## src/rtl/gate_bist.sv

```systemverilog
// rtl/gate_bist.sv - self-test sequencer sweeping the four vectors of the two-input gate block
// Defining GATE_BIST_FAIL_CAPTURE_EN adds first-mismatch capture outputs (fail_valid/fail_vec/fail_y).
module gate_bist #(
    parameter int unsigned SETTLE_CYCLES = 2
) (
    input  logic       clk,
    input  logic       rst,
    input  logic       start,
    output logic       in1,
    output logic       in2,
    input  logic [7:0] y_in,
    output logic       busy,
    output logic       done,
    output logic       pass,
    output logic [2:0] err_count
`ifdef GATE_BIST_FAIL_CAPTURE_EN
    ,
    output logic       fail_valid,
    output logic [1:0] fail_vec,
    output logic [7:0] fail_y
`endif
);

    typedef enum logic [2:0] {
        IDLE   = 3'd0,
        DRIVE  = 3'd1,
        SETTLE = 3'd2,
        CHECK  = 3'd3,
        DONE   = 3'd4
    } state_t;

    // SETTLE counts down from S-1 to 0, so DRIVE+SETTLE+CHECK spans S+2 cycles
    localparam logic [3:0] SETTLE_LOAD = (SETTLE_CYCLES == 0) ? 4'd0 : 4'(SETTLE_CYCLES - 1);

    state_t     state_q;
    logic [1:0] vec_q;
    logic [3:0] cnt_q;
    logic [2:0] err_q;
    logic       busy_q;
    logic       done_q;
    logic       pass_q;
    logic [7:0] golden;
    logic       mismatch;
    logic [2:0] err_d;

`ifdef GATE_BIST_FAIL_CAPTURE_EN
    logic       fail_valid_q;
    logic [1:0] fail_vec_q;
    logic [7:0] fail_y_q;
`endif

    always_comb begin
        golden = 8'h00;
        case (vec_q)
            2'b00:   golden = 8'hEC;
            2'b01:   golden = 8'h56;
            2'b10:   golden = 8'h96;
            default: golden = 8'h23;
        endcase
    end

    assign mismatch = (y_in != golden);
    assign err_d    = err_q + {2'b00, mismatch};

    always_ff @(posedge clk or posedge rst) begin
        if (rst) begin
            state_q <= IDLE;
            vec_q   <= 2'd0;
            cnt_q   <= 4'd0;
            err_q   <= 3'd0;
            busy_q  <= 1'b0;
            done_q  <= 1'b0;
            pass_q  <= 1'b0;
`ifdef GATE_BIST_FAIL_CAPTURE_EN
            fail_valid_q <= 1'b0;
            fail_vec_q   <= 2'd0;
            fail_y_q     <= 8'h00;
`endif
        end else begin
            case (state_q)
                IDLE, DONE: begin
                    if (start) begin
                        state_q <= DRIVE;
                        vec_q   <= 2'd0;
                        err_q   <= 3'd0;
                        busy_q  <= 1'b1;
                        done_q  <= 1'b0;
                        pass_q  <= 1'b0;
`ifdef GATE_BIST_FAIL_CAPTURE_EN
                        fail_valid_q <= 1'b0;
                        fail_vec_q   <= 2'd0;
                        fail_y_q     <= 8'h00;
`endif
                    end
                end
                DRIVE: begin
                    if (SETTLE_CYCLES == 0) begin
                        state_q <= CHECK;
                    end else begin
                        state_q <= SETTLE;
                        cnt_q   <= SETTLE_LOAD;
                    end
                end
                SETTLE: begin
                    if (cnt_q == 4'd0) state_q <= CHECK;
                    else               cnt_q   <= cnt_q - 4'd1;
                end
                CHECK: begin
                    err_q <= err_d;
`ifdef GATE_BIST_FAIL_CAPTURE_EN
                    if (mismatch && !fail_valid_q) begin
                        fail_valid_q <= 1'b1;
                        fail_vec_q   <= vec_q;
                        fail_y_q     <= y_in;
                    end
`endif
                    // in1/in2 stay at the last vector once the sweep finishes
                    if (vec_q == 2'd3) begin
                        state_q <= DONE;
                        busy_q  <= 1'b0;
                        done_q  <= 1'b1;
                        pass_q  <= (err_d == 3'd0);
                    end else begin
                        state_q <= DRIVE;
                        vec_q   <= vec_q + 2'd1;
                    end
                end
                default: state_q <= IDLE;
            endcase
        end
    end

    assign in1       = vec_q[1];
    assign in2       = vec_q[0];
    assign busy      = busy_q;
    assign done      = done_q;
    assign pass      = pass_q;
    assign err_count = err_q;

`ifdef GATE_BIST_FAIL_CAPTURE_EN
    assign fail_valid = fail_valid_q;
    assign fail_vec   = fail_vec_q;
    assign fail_y     = fail_y_q;
`endif

endmodule

```

## config.mk

```make
export PLATFORM = ihp-sg13g2
export DESIGN_NAME = gate_bist
export DESIGN_NICKNAME = d
export VERILOG_FILES = /design/src/rtl/gate_bist.sv
export SDC_FILE = /design/constraint.sdc
export NUM_CORES = 1
export LEC_CHECK = 0
export BUFFER_PORTS_ARGS = -buffer_cell sg13g2_buf_1
export CORE_AREA = 20 20 83 86
export CTS_CLUSTER_DIAMETER = 50
export DETAILED_ROUTE_END_ITERATION = 7
export DIE_AREA = 0 0 103 106
export PLACE_DENSITY = 0.68
export SYNTH_ARGS = -nofsm -noshare
export SYNTH_HDL_FRONTEND = slang
export SYNTH_SLANG_ARGS = --single-unit
```

## constraint.sdc

```tcl
create_clock -name clk -period 2.4 [get_ports clk]
set_input_delay 0.36 -clock clk [delete_from_list [all_inputs] [get_ports clk]]
set_output_delay 0.36 -clock clk [all_outputs]
set_load 0.01 [all_outputs]
```

==> results of run 1 <==
[kinds of logic after synthesis]
logic type	synth area share, %
XOR/XNOR	0.870
AO/OA/AOI/OAI	17.2
buffers and inverters	9.02
multiplexers	4.35
AND/OR/NAND/NOR	24.6
flip-flops	44.0
[final timing paths]
check	to	slack (ns)	cells after the start
setup / recovery	err_count[1]	1.08	7
hold / removal	cnt_q[3]	0.29	2
setup reg to reg	err_count[1]	1.08	7
hold reg to reg	cnt_q[3]	0.29	2
max in group asynchronous	cnt_q[2]	1.58	3
min in group asynchronous	err_count[0]	0.53	2
[report_power, final]
group | switching, mW | internal, mW | total, mW
clock network | 0.0580 | 0.0424 | 0.101
registers | 0.0570 | 0.445 | 0.502
logic | 0.167 | 0.124 | 0.292
total | 0.282 | 0.612 | 0.895
[stage by stage]
step,total power [mW],std cells,cell area [um2],setup slack (ns),hold WS (ns)
5_1_grt,0.960,133,1800,0.965,0.310
4_1_cts,0.902,133,1800,1.06,0.288
3_5_place_dp,0.800,127,1750,1.05,0.273
3_3_place_gp,0.790,127,1750,1.08,0.264
6_report,0.895,133,1800,1.08,0.286
2_1_floorplan,0.744,109,1670,1.20,0.253
[worst max-delay path, delay by kind of cell (launching register included)]
kind                   cells  cell delay, ns
AOI/OAI and AO/OA          3            0.51
buffers and inverters      1            0.17
DFF                        1            0.22
muxes                      1            0.15
and+or+nand+nor            2            0.18
[layout by cell type, fill, tap and decap left out]
cell type | synthesis | final
nor4_1 | 4 | 4
nor3_1 | 4 | 4
xnor2_1 | 1 | 1
o21ai_1 | 13 | 13
buf_2 | 1 | 5
mux2_1 | 4 | 4
nand2_1 | 6 | 6
a22oi_1 | 4 | 4
nand2b_1 | 4 | 4
or3_1 | 1 | 1
a221oi_1 | 1 | 1
nand2b_2 | 1 | 1
and2_1 | 3 | 3
nor3_2 | 3 | 3
nor2b_1 | 2 | 2
nand3_1 | 3 | 3
nand3b_1 | 2 | 2
nor2_1 | 9 | 9
and2_2 | 1 | 1
buf_1 | 1 | 22
a21oi_1 | 8 | 8
inv_1 | 11 | 12
inv_2 | 2 | 2
a21o_1 | 3 | 3
dfrbpq_1 | 15 | 15
[synthesized netlist by cell type, types with 4 or more instances]
cell / count
dfrbpq_1: 15
inv_1: 11
a22oi_1: 4
a21oi_1: 8
nor2_1: 9
nand2b_1: 4
o21ai_1: 13
nand2_1: 6
nor3_1: 4
nor4_1: 4
mux2_1: 4
[registers in the layout, indices dropped and copies added (netlist names)]
signal	flops
pass	1
cnt_q	4
busy	1
vec_q	2
err_count	3
state_q	3
done	1
[layer usage]
metal   vias up  GRT usage (%)
Metal5        -              0
Metal3        8           6.55
Metal2      337           10.7
Metal1      435              -
Metal4        0              0
[area by class of cell]
class,instances,area [um2],area share (%)
Inverter,13,74.4,4.12
Timing Repair Buffer,22,160,8.85
Multi-Input combinational cell,77,784,43.5
Sequential cell,15,735,40.7
Clock inverter,1,5.44,0.302
Clock buffer,5,45.4,2.52
==> reports/qor.csv, run 1 <==
stage,metric,value,unit
clock_tree,clock-sinks,15,
die,coreArea,0.00377,mm2
logic_synthesis,synth_ff_type,dfrbpq_1,
critical_path,path_class,reg -> reg,
routing,drt-metal2-wl,1630,um
routing,avgRoutedWirePerCell,22.2,um
timing,rsz0062_at_grt,no,
die,tapCellCount,0,
clock_tree,clkSlewWorstSetupHoldPaths,0.05,ns
timing,relSlewSlack,91.0,%
timing,drv_slew,0,
clock_tree,post_cts_resize_count,0,
logic_synthesis,syn_area_per_cell,15.3,um2
final_layout,fillerInstances,237,
final_layout,nets,145,
logic_synthesis,synth_seq_cells,15,
routing,wl_metal3,1270,um
die,die_w,103,um
global_route,grt_max_degree,9,
routing,postRouteAntennaNets,0,
critical_path,critical_path_arrival,1.40,ns
power_and_ir_drop,ir_drop,5.21,mV
die,ios,19,
routing,drt_iter0_drc,42,
die,die_height,106,um
outcome,status,finished clean,
clock_tree,cts_setup_buffers,0,
clock_tree,root_buffer,buf_2,
routing,drc,0,
routing,via_count,780,
timing,setup_viol,0,
critical_path,worstReg2RegStart,vec_q[1],
critical_path,slowest_stage,a221oi_1,
critical_path,crit_chain,buf_1 -> nand2b_2 -> nor3_2 -> a221oi_1 -> o21ai_1 -> mux2_1 -> a21o_1,
final_layout,num_antenna_cells,0,
clock_tree,htreeDepth,2,
critical_path,worstSetupStartpointType,flop,
routing,dr_wl_metal4,44,um
hold_path,holdCritStartpoint,cnt_q[3],
die,die_area,0.0109,mm2
global_route,track_usage,4.15,%
logic_synthesis,syn-num-nets,120,
placement,dp_hpwl,2330,um
routing,drtPass1Iterations,4,
critical_path,cp-end-kind,flop,
timing,period_share,55.0,%
global_route,antenna_found_initial,0,
critical_path,slowest_delay,0.23,ns
logic_synthesis,syn-cell-area,0.00167,mm2
global_route,grt-ovfl-total,0,
routing,vias_per_cell,5.86,
clock_tree,numCtsBuffers,5,
logic_synthesis,yosysUniqueCellTypes,27,
clock_tree,clockBufferDepth,2,
logic_synthesis,yosys.area.top_type,dfrbpq_1,
flow_run,max_cap_viol_count,0,
logic_synthesis,synth_top_area_share,44.0,%
routing,topRoutingLayerUsed,Metal4,
clock_tree,tritoncts,built,
power_and_ir_drop,powerDensity,496,mW/mm2
die,fp-row-count,16,
logic_synthesis,syn-instance-count,109,
timing,skew,0.0102,ns
hold_path,min_path_type,reg -> reg,
clock_tree,hold_buffers,0,
power_and_ir_drop,p_leak,128,nW
timing,drv_fanout,0,
timing,worstMarginPinSlew,0.225,ns
logic_synthesis,yosysSeqAreaShare,44.0,%
clock_tree,insertion_delay,0.19,ns
final_layout,utilization,47.8,%
global_route,grt_pass1_wl,4890,um
logic_synthesis,yosysWarnings,1,
timing,setup-tns-final,0,ns
routing,wirelength,2950,um
critical_path,required,2.48,ns
timing,fmax,0.757,GHz
critical_path,crit_start,vec_q[1],
timing,fin_crit,1.32,ns
die,start_util,44.2,%
placement,io_buffer_count,18,
global_route,grt_pass1_vias,834,
placement,gp_congestion,0.481,
timing,final-hold-violation-count,0,
final_layout,area_delta_synth_final,8.04,%
logic_synthesis,ys_top_cells_by_area,"dfrbpq_1, o21ai_1, a21oi_1",
critical_path,crit_fanout,7,
final_layout,layout-drive-gt1-share,9.02,%
Power figures use the tool's default switching activity.
==> run 2: changes to the inputs <==
- ABC_AREA: not set -> 1
- PLACE_DENSITY: 0.68 -> 0.69
- clock period: 2.4 -> 1.2 ns (I/O delays scaled with it)
==> run 2 against run 1 <==
Net effect:
- power grew 120%
- fmax increased by 26%
- routed wire length shrank 12%
- clock power rose by 90%
- count of clock-buffer cells in the layout did not move
- area after synthesis shrank 4.9%
==> reports/qor.csv, run 2 <==
stage,metric,value,unit
power_and_ir_drop,p_sw,0.620,mW
final_layout,utilization,47.4,%
timing,skew,0.00434,ns
power_and_ir_drop,switching_share,32.2,%
logic_synthesis,syn-num-nets,127,
power_and_ir_drop,combPwrFrac,36.5,%
routing,vias_per_cell,5.42,
critical_path,cpMostUsedCell,nand2_1,
power_and_ir_drop,p_int,1.30,mW
routing,postRouteAntennaNets,0,
hold_path,holdCritStartpoint,start,
clock_tree,tritoncts,built,
logic_synthesis,synth_ff_type,dfrbpq_1,
routing,drc,0,
hold_path,min_to,state_q[0],
routing,wirelength,2610,um
placement,dp_hpwl,2100,um
critical_path,crit_fanout,7,
logic_synthesis,yosysSeqAreaShare,46.3,%
routing,drt_iter0_drc,45,
logic_synthesis,ys_top_cells_by_area,"dfrbpq_1, nand2_1, inv_1",
timing,setup_viol,0,
logic_synthesis,synth_compound_area_share,11.8,%
critical_path,r2r-end,pass,
die,die_height,106,um
logic_synthesis,synth-simple-area-share,32.2,%
clock_tree,clkSlewWorstSetupHoldPaths,0.04,ns
logic_synthesis,syn-cell-area,0.00159,mm2
final_layout,area_delta_synth_final,12.7,%
clock_tree,insertion_delay,0.18,ns
global_route,grt_pass1_vias,783,
logic_synthesis,synthTopCellsByCount,"nand2_1, inv_1, dfrbpq_1, nor2_1, o21ai_1",
critical_path,critical_path_arrival,1.12,ns
final_layout,largest_register_ffs,4,
placement,io_buffer_count,18,
routing,avgRoutedWirePerCell,18.3,um
logic_synthesis,yosysUniqueCellTypes,19,
final_layout,nets,154,
clock_tree,hold_buffers,0,
global_route,antenna_found_initial,0,
clock_tree,clock-sinks,15,
timing,rsz0062_at_grt,no,
power_and_ir_drop,pwr-share-seq,53.5,%
critical_path,cp-end-kind,flop,
final_layout,num_antenna_cells,0,
critical_path,worstReg2RegStart,vec_q[0],
logic_synthesis,synth_mux_area_share,0,%
flow_run,max_cap_viol_count,0,
timing,relSlewSlack,91.9,%
logic_synthesis,synth_seq_cells,15,
timing,period_share,87.7,%
power_and_ir_drop,p_leak,127,nW
final_layout,fillerInstances,243,
critical_path,worstSetupStartpointType,flop,
hold_path,min_path_type,in -> reg,
logic_synthesis,yosys.area.top_type,dfrbpq_1,
logic_synthesis,syn-instance-count,116,
critical_path,slowest_stage,dfrbpq_2,
power_and_ir_drop,clkPwrFrac,10.0,%
clock_tree,htreeDepth,2,
hold_path,hold_depth,5,
final_layout,most-common-layout-cells,"nand2_1, inv_1, buf_1, nor2_1, dfrbpq_1",
die,coreArea,0.00377,mm2
die,die_area,0.0109,mm2
timing,worstMarginPinSlew,0.204,ns
clock_tree,clockBufferDepth,2,
timing,fin_crit,1.05,ns
global_route,grt-ovfl-total,0,
die,start_util,42.1,%
timing,fmax,0.951,GHz
clock_tree,numCtsBuffers,5,
timing,drv_slew,0,
final_layout,layout-drive-gt1-share,14.8,%
timing,final-hold-violation-count,0,
critical_path,crit_chain,nand2_2 -> nand2b_1 -> nand2_1 -> nand2_2 -> nand2b_1 -> nand2_1 -> nand3_1 -> nor2_2 -> nand2_1 -> nand2_1,
logic_synthesis,synth_top_area_share,46.3,%
die,die_w,103,um
die,fp-row-count,16,
critical_path,worst_r2r_path_depth,10,
final_layout,stdcell_area,0.00179,mm2
routing,via_count,769,
placement,dpl_cell_area,0.00173,mm2
power_and_ir_drop,ir_drop,10.9,mV
logic_synthesis,synthMostInstantiatedCell,nand2_1,
global_route,grt_max_degree,9,
global_route,track_usage,3.80,%
die,tapCellCount,0,
timing,setup-tns-final,0,ns
final_layout,final_common_cell,nand2_1,
critical_path,path_class,reg -> reg,
critical_path,rrSetupSlack,0.15,ns
clock_tree,root_buffer,buf_2,
routing,drtPass1Iterations,4,
critical_path,slowest_delay,0.24,ns
logic_synthesis,synth_xor_area_share,2.74,%
global_route,grt_pass1_wl,4470,um
outcome,status,finished clean,
logic_synthesis,yosysWarnings,1,
die,ios,19,
power_and_ir_drop,powerDensity,1080,mW/mm2
final_layout,regMostFlops,cnt_q,
timing,drv_fanout,0,
placement,gp_congestion,0.479,
critical_path,required,1.27,ns
logic_synthesis,synth_comb_area_leader,simple AND/OR/NAND/NOR gates,
logic_synthesis,syn_area_per_cell,13.7,um2
## run 2: cell count changes after synthesis, moves of 3 or more
cell and change:
nor2_1 +4, nor4_1 -4, nand2_1 +15, a22oi_1 -4, inv_1 +8, nand3_1 +3
nand2_2 +3, nor2_2 +5, o21ai_1 -4, nor3_1 -4, mux2_1 -4
## run 2: metal layers
| metal | track usage [%] | vias to the layer above | wire length (um) |
|---|---|---|---|
| Metal2 | 9.79 | 342 | 1490 |
| Metal1 | - | 421 | - |
| Metal4 | 0 | 0 | 28 |
| Metal5 | 0 | - | 0 |
| Metal3 | 5.96 | 6 | 1090 |
## run 2: critical path, delay by kind of cell, from the launching register on
family           cells  cell delay, ns
AND/OR/NAND/NOR     10            0.72
flip-flops           1            0.24
## run 2: cell type report
class                           count  area, um2  area share, %
Clock buffer                        5       45.4           2.54
Clock inverter                      1       5.44          0.304
Inverter                           20        111           6.19
Multi-Input combinational cell     81        742           41.5
Sequential cell                    15        738           41.3
Timing Repair Buffer               20        147           8.21
## run 2: cells by family after synthesis
kind of cell | after synthesis
simple gates | 59
buf+inv | 20
compound gates | 19
flops | 15
xor+xnor | 3
## run 2: power groups by stage
stage / registers [mW] / clock network, mW / logic (mW)
4_1_cts: 1.02 / 0.199 / 0.697
3_5_place_dp: 1.03 / 0 / 0.694
2_1_floorplan: 1.04 / 0 / 0.507
3_3_place_gp: 1.03 / 0 / 0.681
5_1_grt: 1.05 / 0.218 / 0.813
6_report: 1.03 / 0.192 / 0.702
## run 2: timing repair
item                                   CTS  global route
gates resized for setup                  0             2
endpoints found under the hold margin    0             0
setup buffers                            0             1
setup endpoints to repair                0             4
## run 2: through the flow
step	power (mW)	hold WS (ns)	instances	worst slack [ns]
after floorplan	1.55	0.257	116	0.185
after global placement	1.71	0.269	135	0.144
final	1.92	0.280	142	0.148
after detailed placement	1.73	0.276	135	0.0901
after global routing	2.08	0.297	142	0.0420
after CTS	1.92	0.278	141	0.0877
## run 2: how the worst max path moves through the flow
stage                        start   end  slack [ns]  depth (start not counted)
after floorplan           vec_q[0]  pass        0.19                         10
after global routing      vec_q[0]  pass        0.04                         12
after global placement    vec_q[0]  pass        0.14                         10
final                     vec_q[0]  pass        0.15                         10
after detailed placement  vec_q[0]  pass        0.09                         10
after CTS                 vec_q[0]  pass        0.09                         10
==> run 3: changes to the inputs <==
==> constraint.sdc (replaced) <==
create_clock -name clk -period 1.2 [get_ports clk]
set_input_delay 0.24 -clock clk [delete_from_list [all_inputs] [get_ports clk]]
set_output_delay 0.24 -clock clk [all_outputs]
set_load 0.01 [all_outputs]
==> run 3 against run 2 <==
Net effect:
- combinational power is 0.9% lower
- count of clock-buffer cells in the layout unchanged
- first-iteration DRC count down 38%
- routed wire length increased by 1.4%
- critical path depth grew 1
- sequential power hardly changed
==> reports/qor.csv, run 3 (synthesized netlist as in run 2, its figures left out) <==
stage,metric,value,unit
outcome,status,finished clean,
timing,setup_viol,0,
critical_path,worst_r2r_path_depth,11,
placement,dp_hpwl,2170,um
power_and_ir_drop,power.total,1.92,mW
global_route,grt_pass1_vias,815,
routing,postRouteAntennaNets,0,
critical_path,worstSetupStartpointType,flop,
final_layout,largest_register_ffs,4,
clock_tree,cts_setup_buffers,0,
clock_tree,root_buffer,buf_2,
die,die_height,106,um
timing,setup-tns-final,0,ns
power_and_ir_drop,ir_drop,20.7,mV
timing,rsz0062_at_grt,no,
power_and_ir_drop,p_leak,130,nW
timing,fmax,0.949,GHz
routing,vias_per_cell,5.47,
critical_path,required,1.27,ns
die,coreArea,0.00377,mm2
final_layout,num_antenna_cells,0,
timing,final-hold-violation-count,0,
routing,drt-metal2-wl,1440,um
global_route,track_usage,3.90,%
critical_path,cp-end-kind,flop,
timing,worstMarginPinSlew,0.220,ns
routing,via_count,771,
die,fp-row-count,16,
timing,period_share,87.8,%
critical_path,path_class,reg -> reg,
routing,drt_iter0_drc,28,
critical_path,crit_fanout,6,
die,die_area,0.0109,mm2
placement,dpl_cell_area,0.00173,mm2
power_and_ir_drop,powerDensity,1080,mW/mm2
final_layout,final_cell_count_no_fill,141,
critical_path,worstSetupEndpoint,pass,
clock_tree,htreeDepth,2,
die,start_util,42.1,%
critical_path,worstReg2RegStart,vec_q[1],
clock_tree,hold_buffers,0,
final_layout,area_delta_synth_final,12.6,%
routing,wirelength,2640,um
placement,numPlacedInstances,135,
clock_tree,post_cts_resize_count,0,
timing,drv_slew,0,
critical_path,r2r-end,pass,
placement,io_buffer_count,18,
clock_tree,insertion_delay,0.19,ns
final_layout,nets,153,
timing,relSlewSlack,91.2,%
timing,fin_crit,1.05,ns
clock_tree,clkSlewWorstSetupHoldPaths,0.05,ns
critical_path,rrSetupSlack,0.15,ns
clock_tree,clockBufferDepth,2,
die,die_w,103,um
critical_path,crit_start,vec_q[1],
final_layout,final_common_cell,nand2_1,
final_layout,most-common-layout-cells,"nand2_1, inv_1, buf_1, nor2_1, dfrbpq_1",
timing,drv_fanout,0,
clock_tree,clock-sinks,15,
critical_path,critical_path_arrival,1.13,ns
hold_path,min_path_type,reg -> reg,
final_layout,fillerInstances,234,
die,ios,19,
routing,drtPass1Iterations,4,
final_layout,layout-drive-gt1-share,14.9,%
flow_run,max_cap_viol_count,0,
final_layout,stdcell_area,0.00179,mm2
timing,skew,0.00323,ns
global_route,grt_max_degree,9,
routing,drc,0,
clock_tree,tritoncts,built,
routing,dr_wl_metal4,49,um
global_route,grt-ovfl-total,0,
routing,avgRoutedWirePerCell,18.7,um
clock_tree,numCtsBuffers,5,
routing,wl_metal3,1150,um
global_route,grt_pass1_wl,4540,um
hold_path,holdCritStartpoint,cnt_q[3],
final_layout,regMostFlops,cnt_q,
global_route,antenna_found_initial,0,
placement,gp_congestion,0.467,
die,tapCellCount,0,
[run 3: cell types whose count changed in the layout (fill, tap and decap cells not counted), sizes merged]
cell	delta
buf	-1
[run 3: power breakdown]
part / total [mW] / switching, mW / internal, mW
clock network: 0.197 / 0.113 / 0.0846
logic: 0.696 / 0.420 / 0.276
registers: 1.03 / 0.0939 / 0.937
[run 3: per-layer routing]
| layer | track usage [%] | vias to the layer above | part of all wire (%) |
|---|---|---|---|
| Metal3 | 6.32 | 10 | 44 |
| Metal1 | - | 421 | - |
| Metal5 | 0 | - | 0 |
| Metal2 | 9.79 | 340 | 54 |
| Metal4 | 0 | 0 | 1.9 |
[run 3: worst min path at each step]
stage / endpoint / slack [ns] / depth (start not counted)
after floorplan: cnt_q[3] / 0.26 / 1
after global placement: cnt_q[3] / 0.27 / 1
after detailed placement: cnt_q[3] / 0.27 / 1
after CTS: cnt_q[3] / 0.28 / 1
after global routing: cnt_q[3] / 0.30 / 1
final: cnt_q[3] / 0.28 / 1
[run 3: through the flow]
step	worst slack (ns)	util (%)	hold WS [ns]
3_5_place_dp	0.0940	45.9	0.269
3_3_place_gp	0.102	45.9	0.267
5_1_grt	0.0410	47.4	0.302
2_1_floorplan	0.185	-	0.257
6_report	0.147	47.4	0.282
4_1_cts	0.0765	47.3	0.285
[run 3: layout make-up]
type                            instances  area (um2)  share of cell area [%]
Multi-Input combinational cell         81         742                    41.5
Sequential cell                        15         738                    41.3
Timing Repair Buffer                   19         145                    8.12
Inverter                               20         111                    6.19
Clock buffer                            5        45.4                    2.54
Clock inverter                          1        5.44                   0.305
[run 3: critical path: stages (launching register included)]
cell	delay, ns
dfrbpq_2	0.24
nand2_2	0.11
nand2b_1	0.10
nand2_1	0.05
nand2_2	0.06
nor2_2	0.10
nor2b_2	0.06
nor2b_2	0.05
nor2_2	0.04
nor2_2	0.05
nand2_1	0.05
nand2_1	0.03
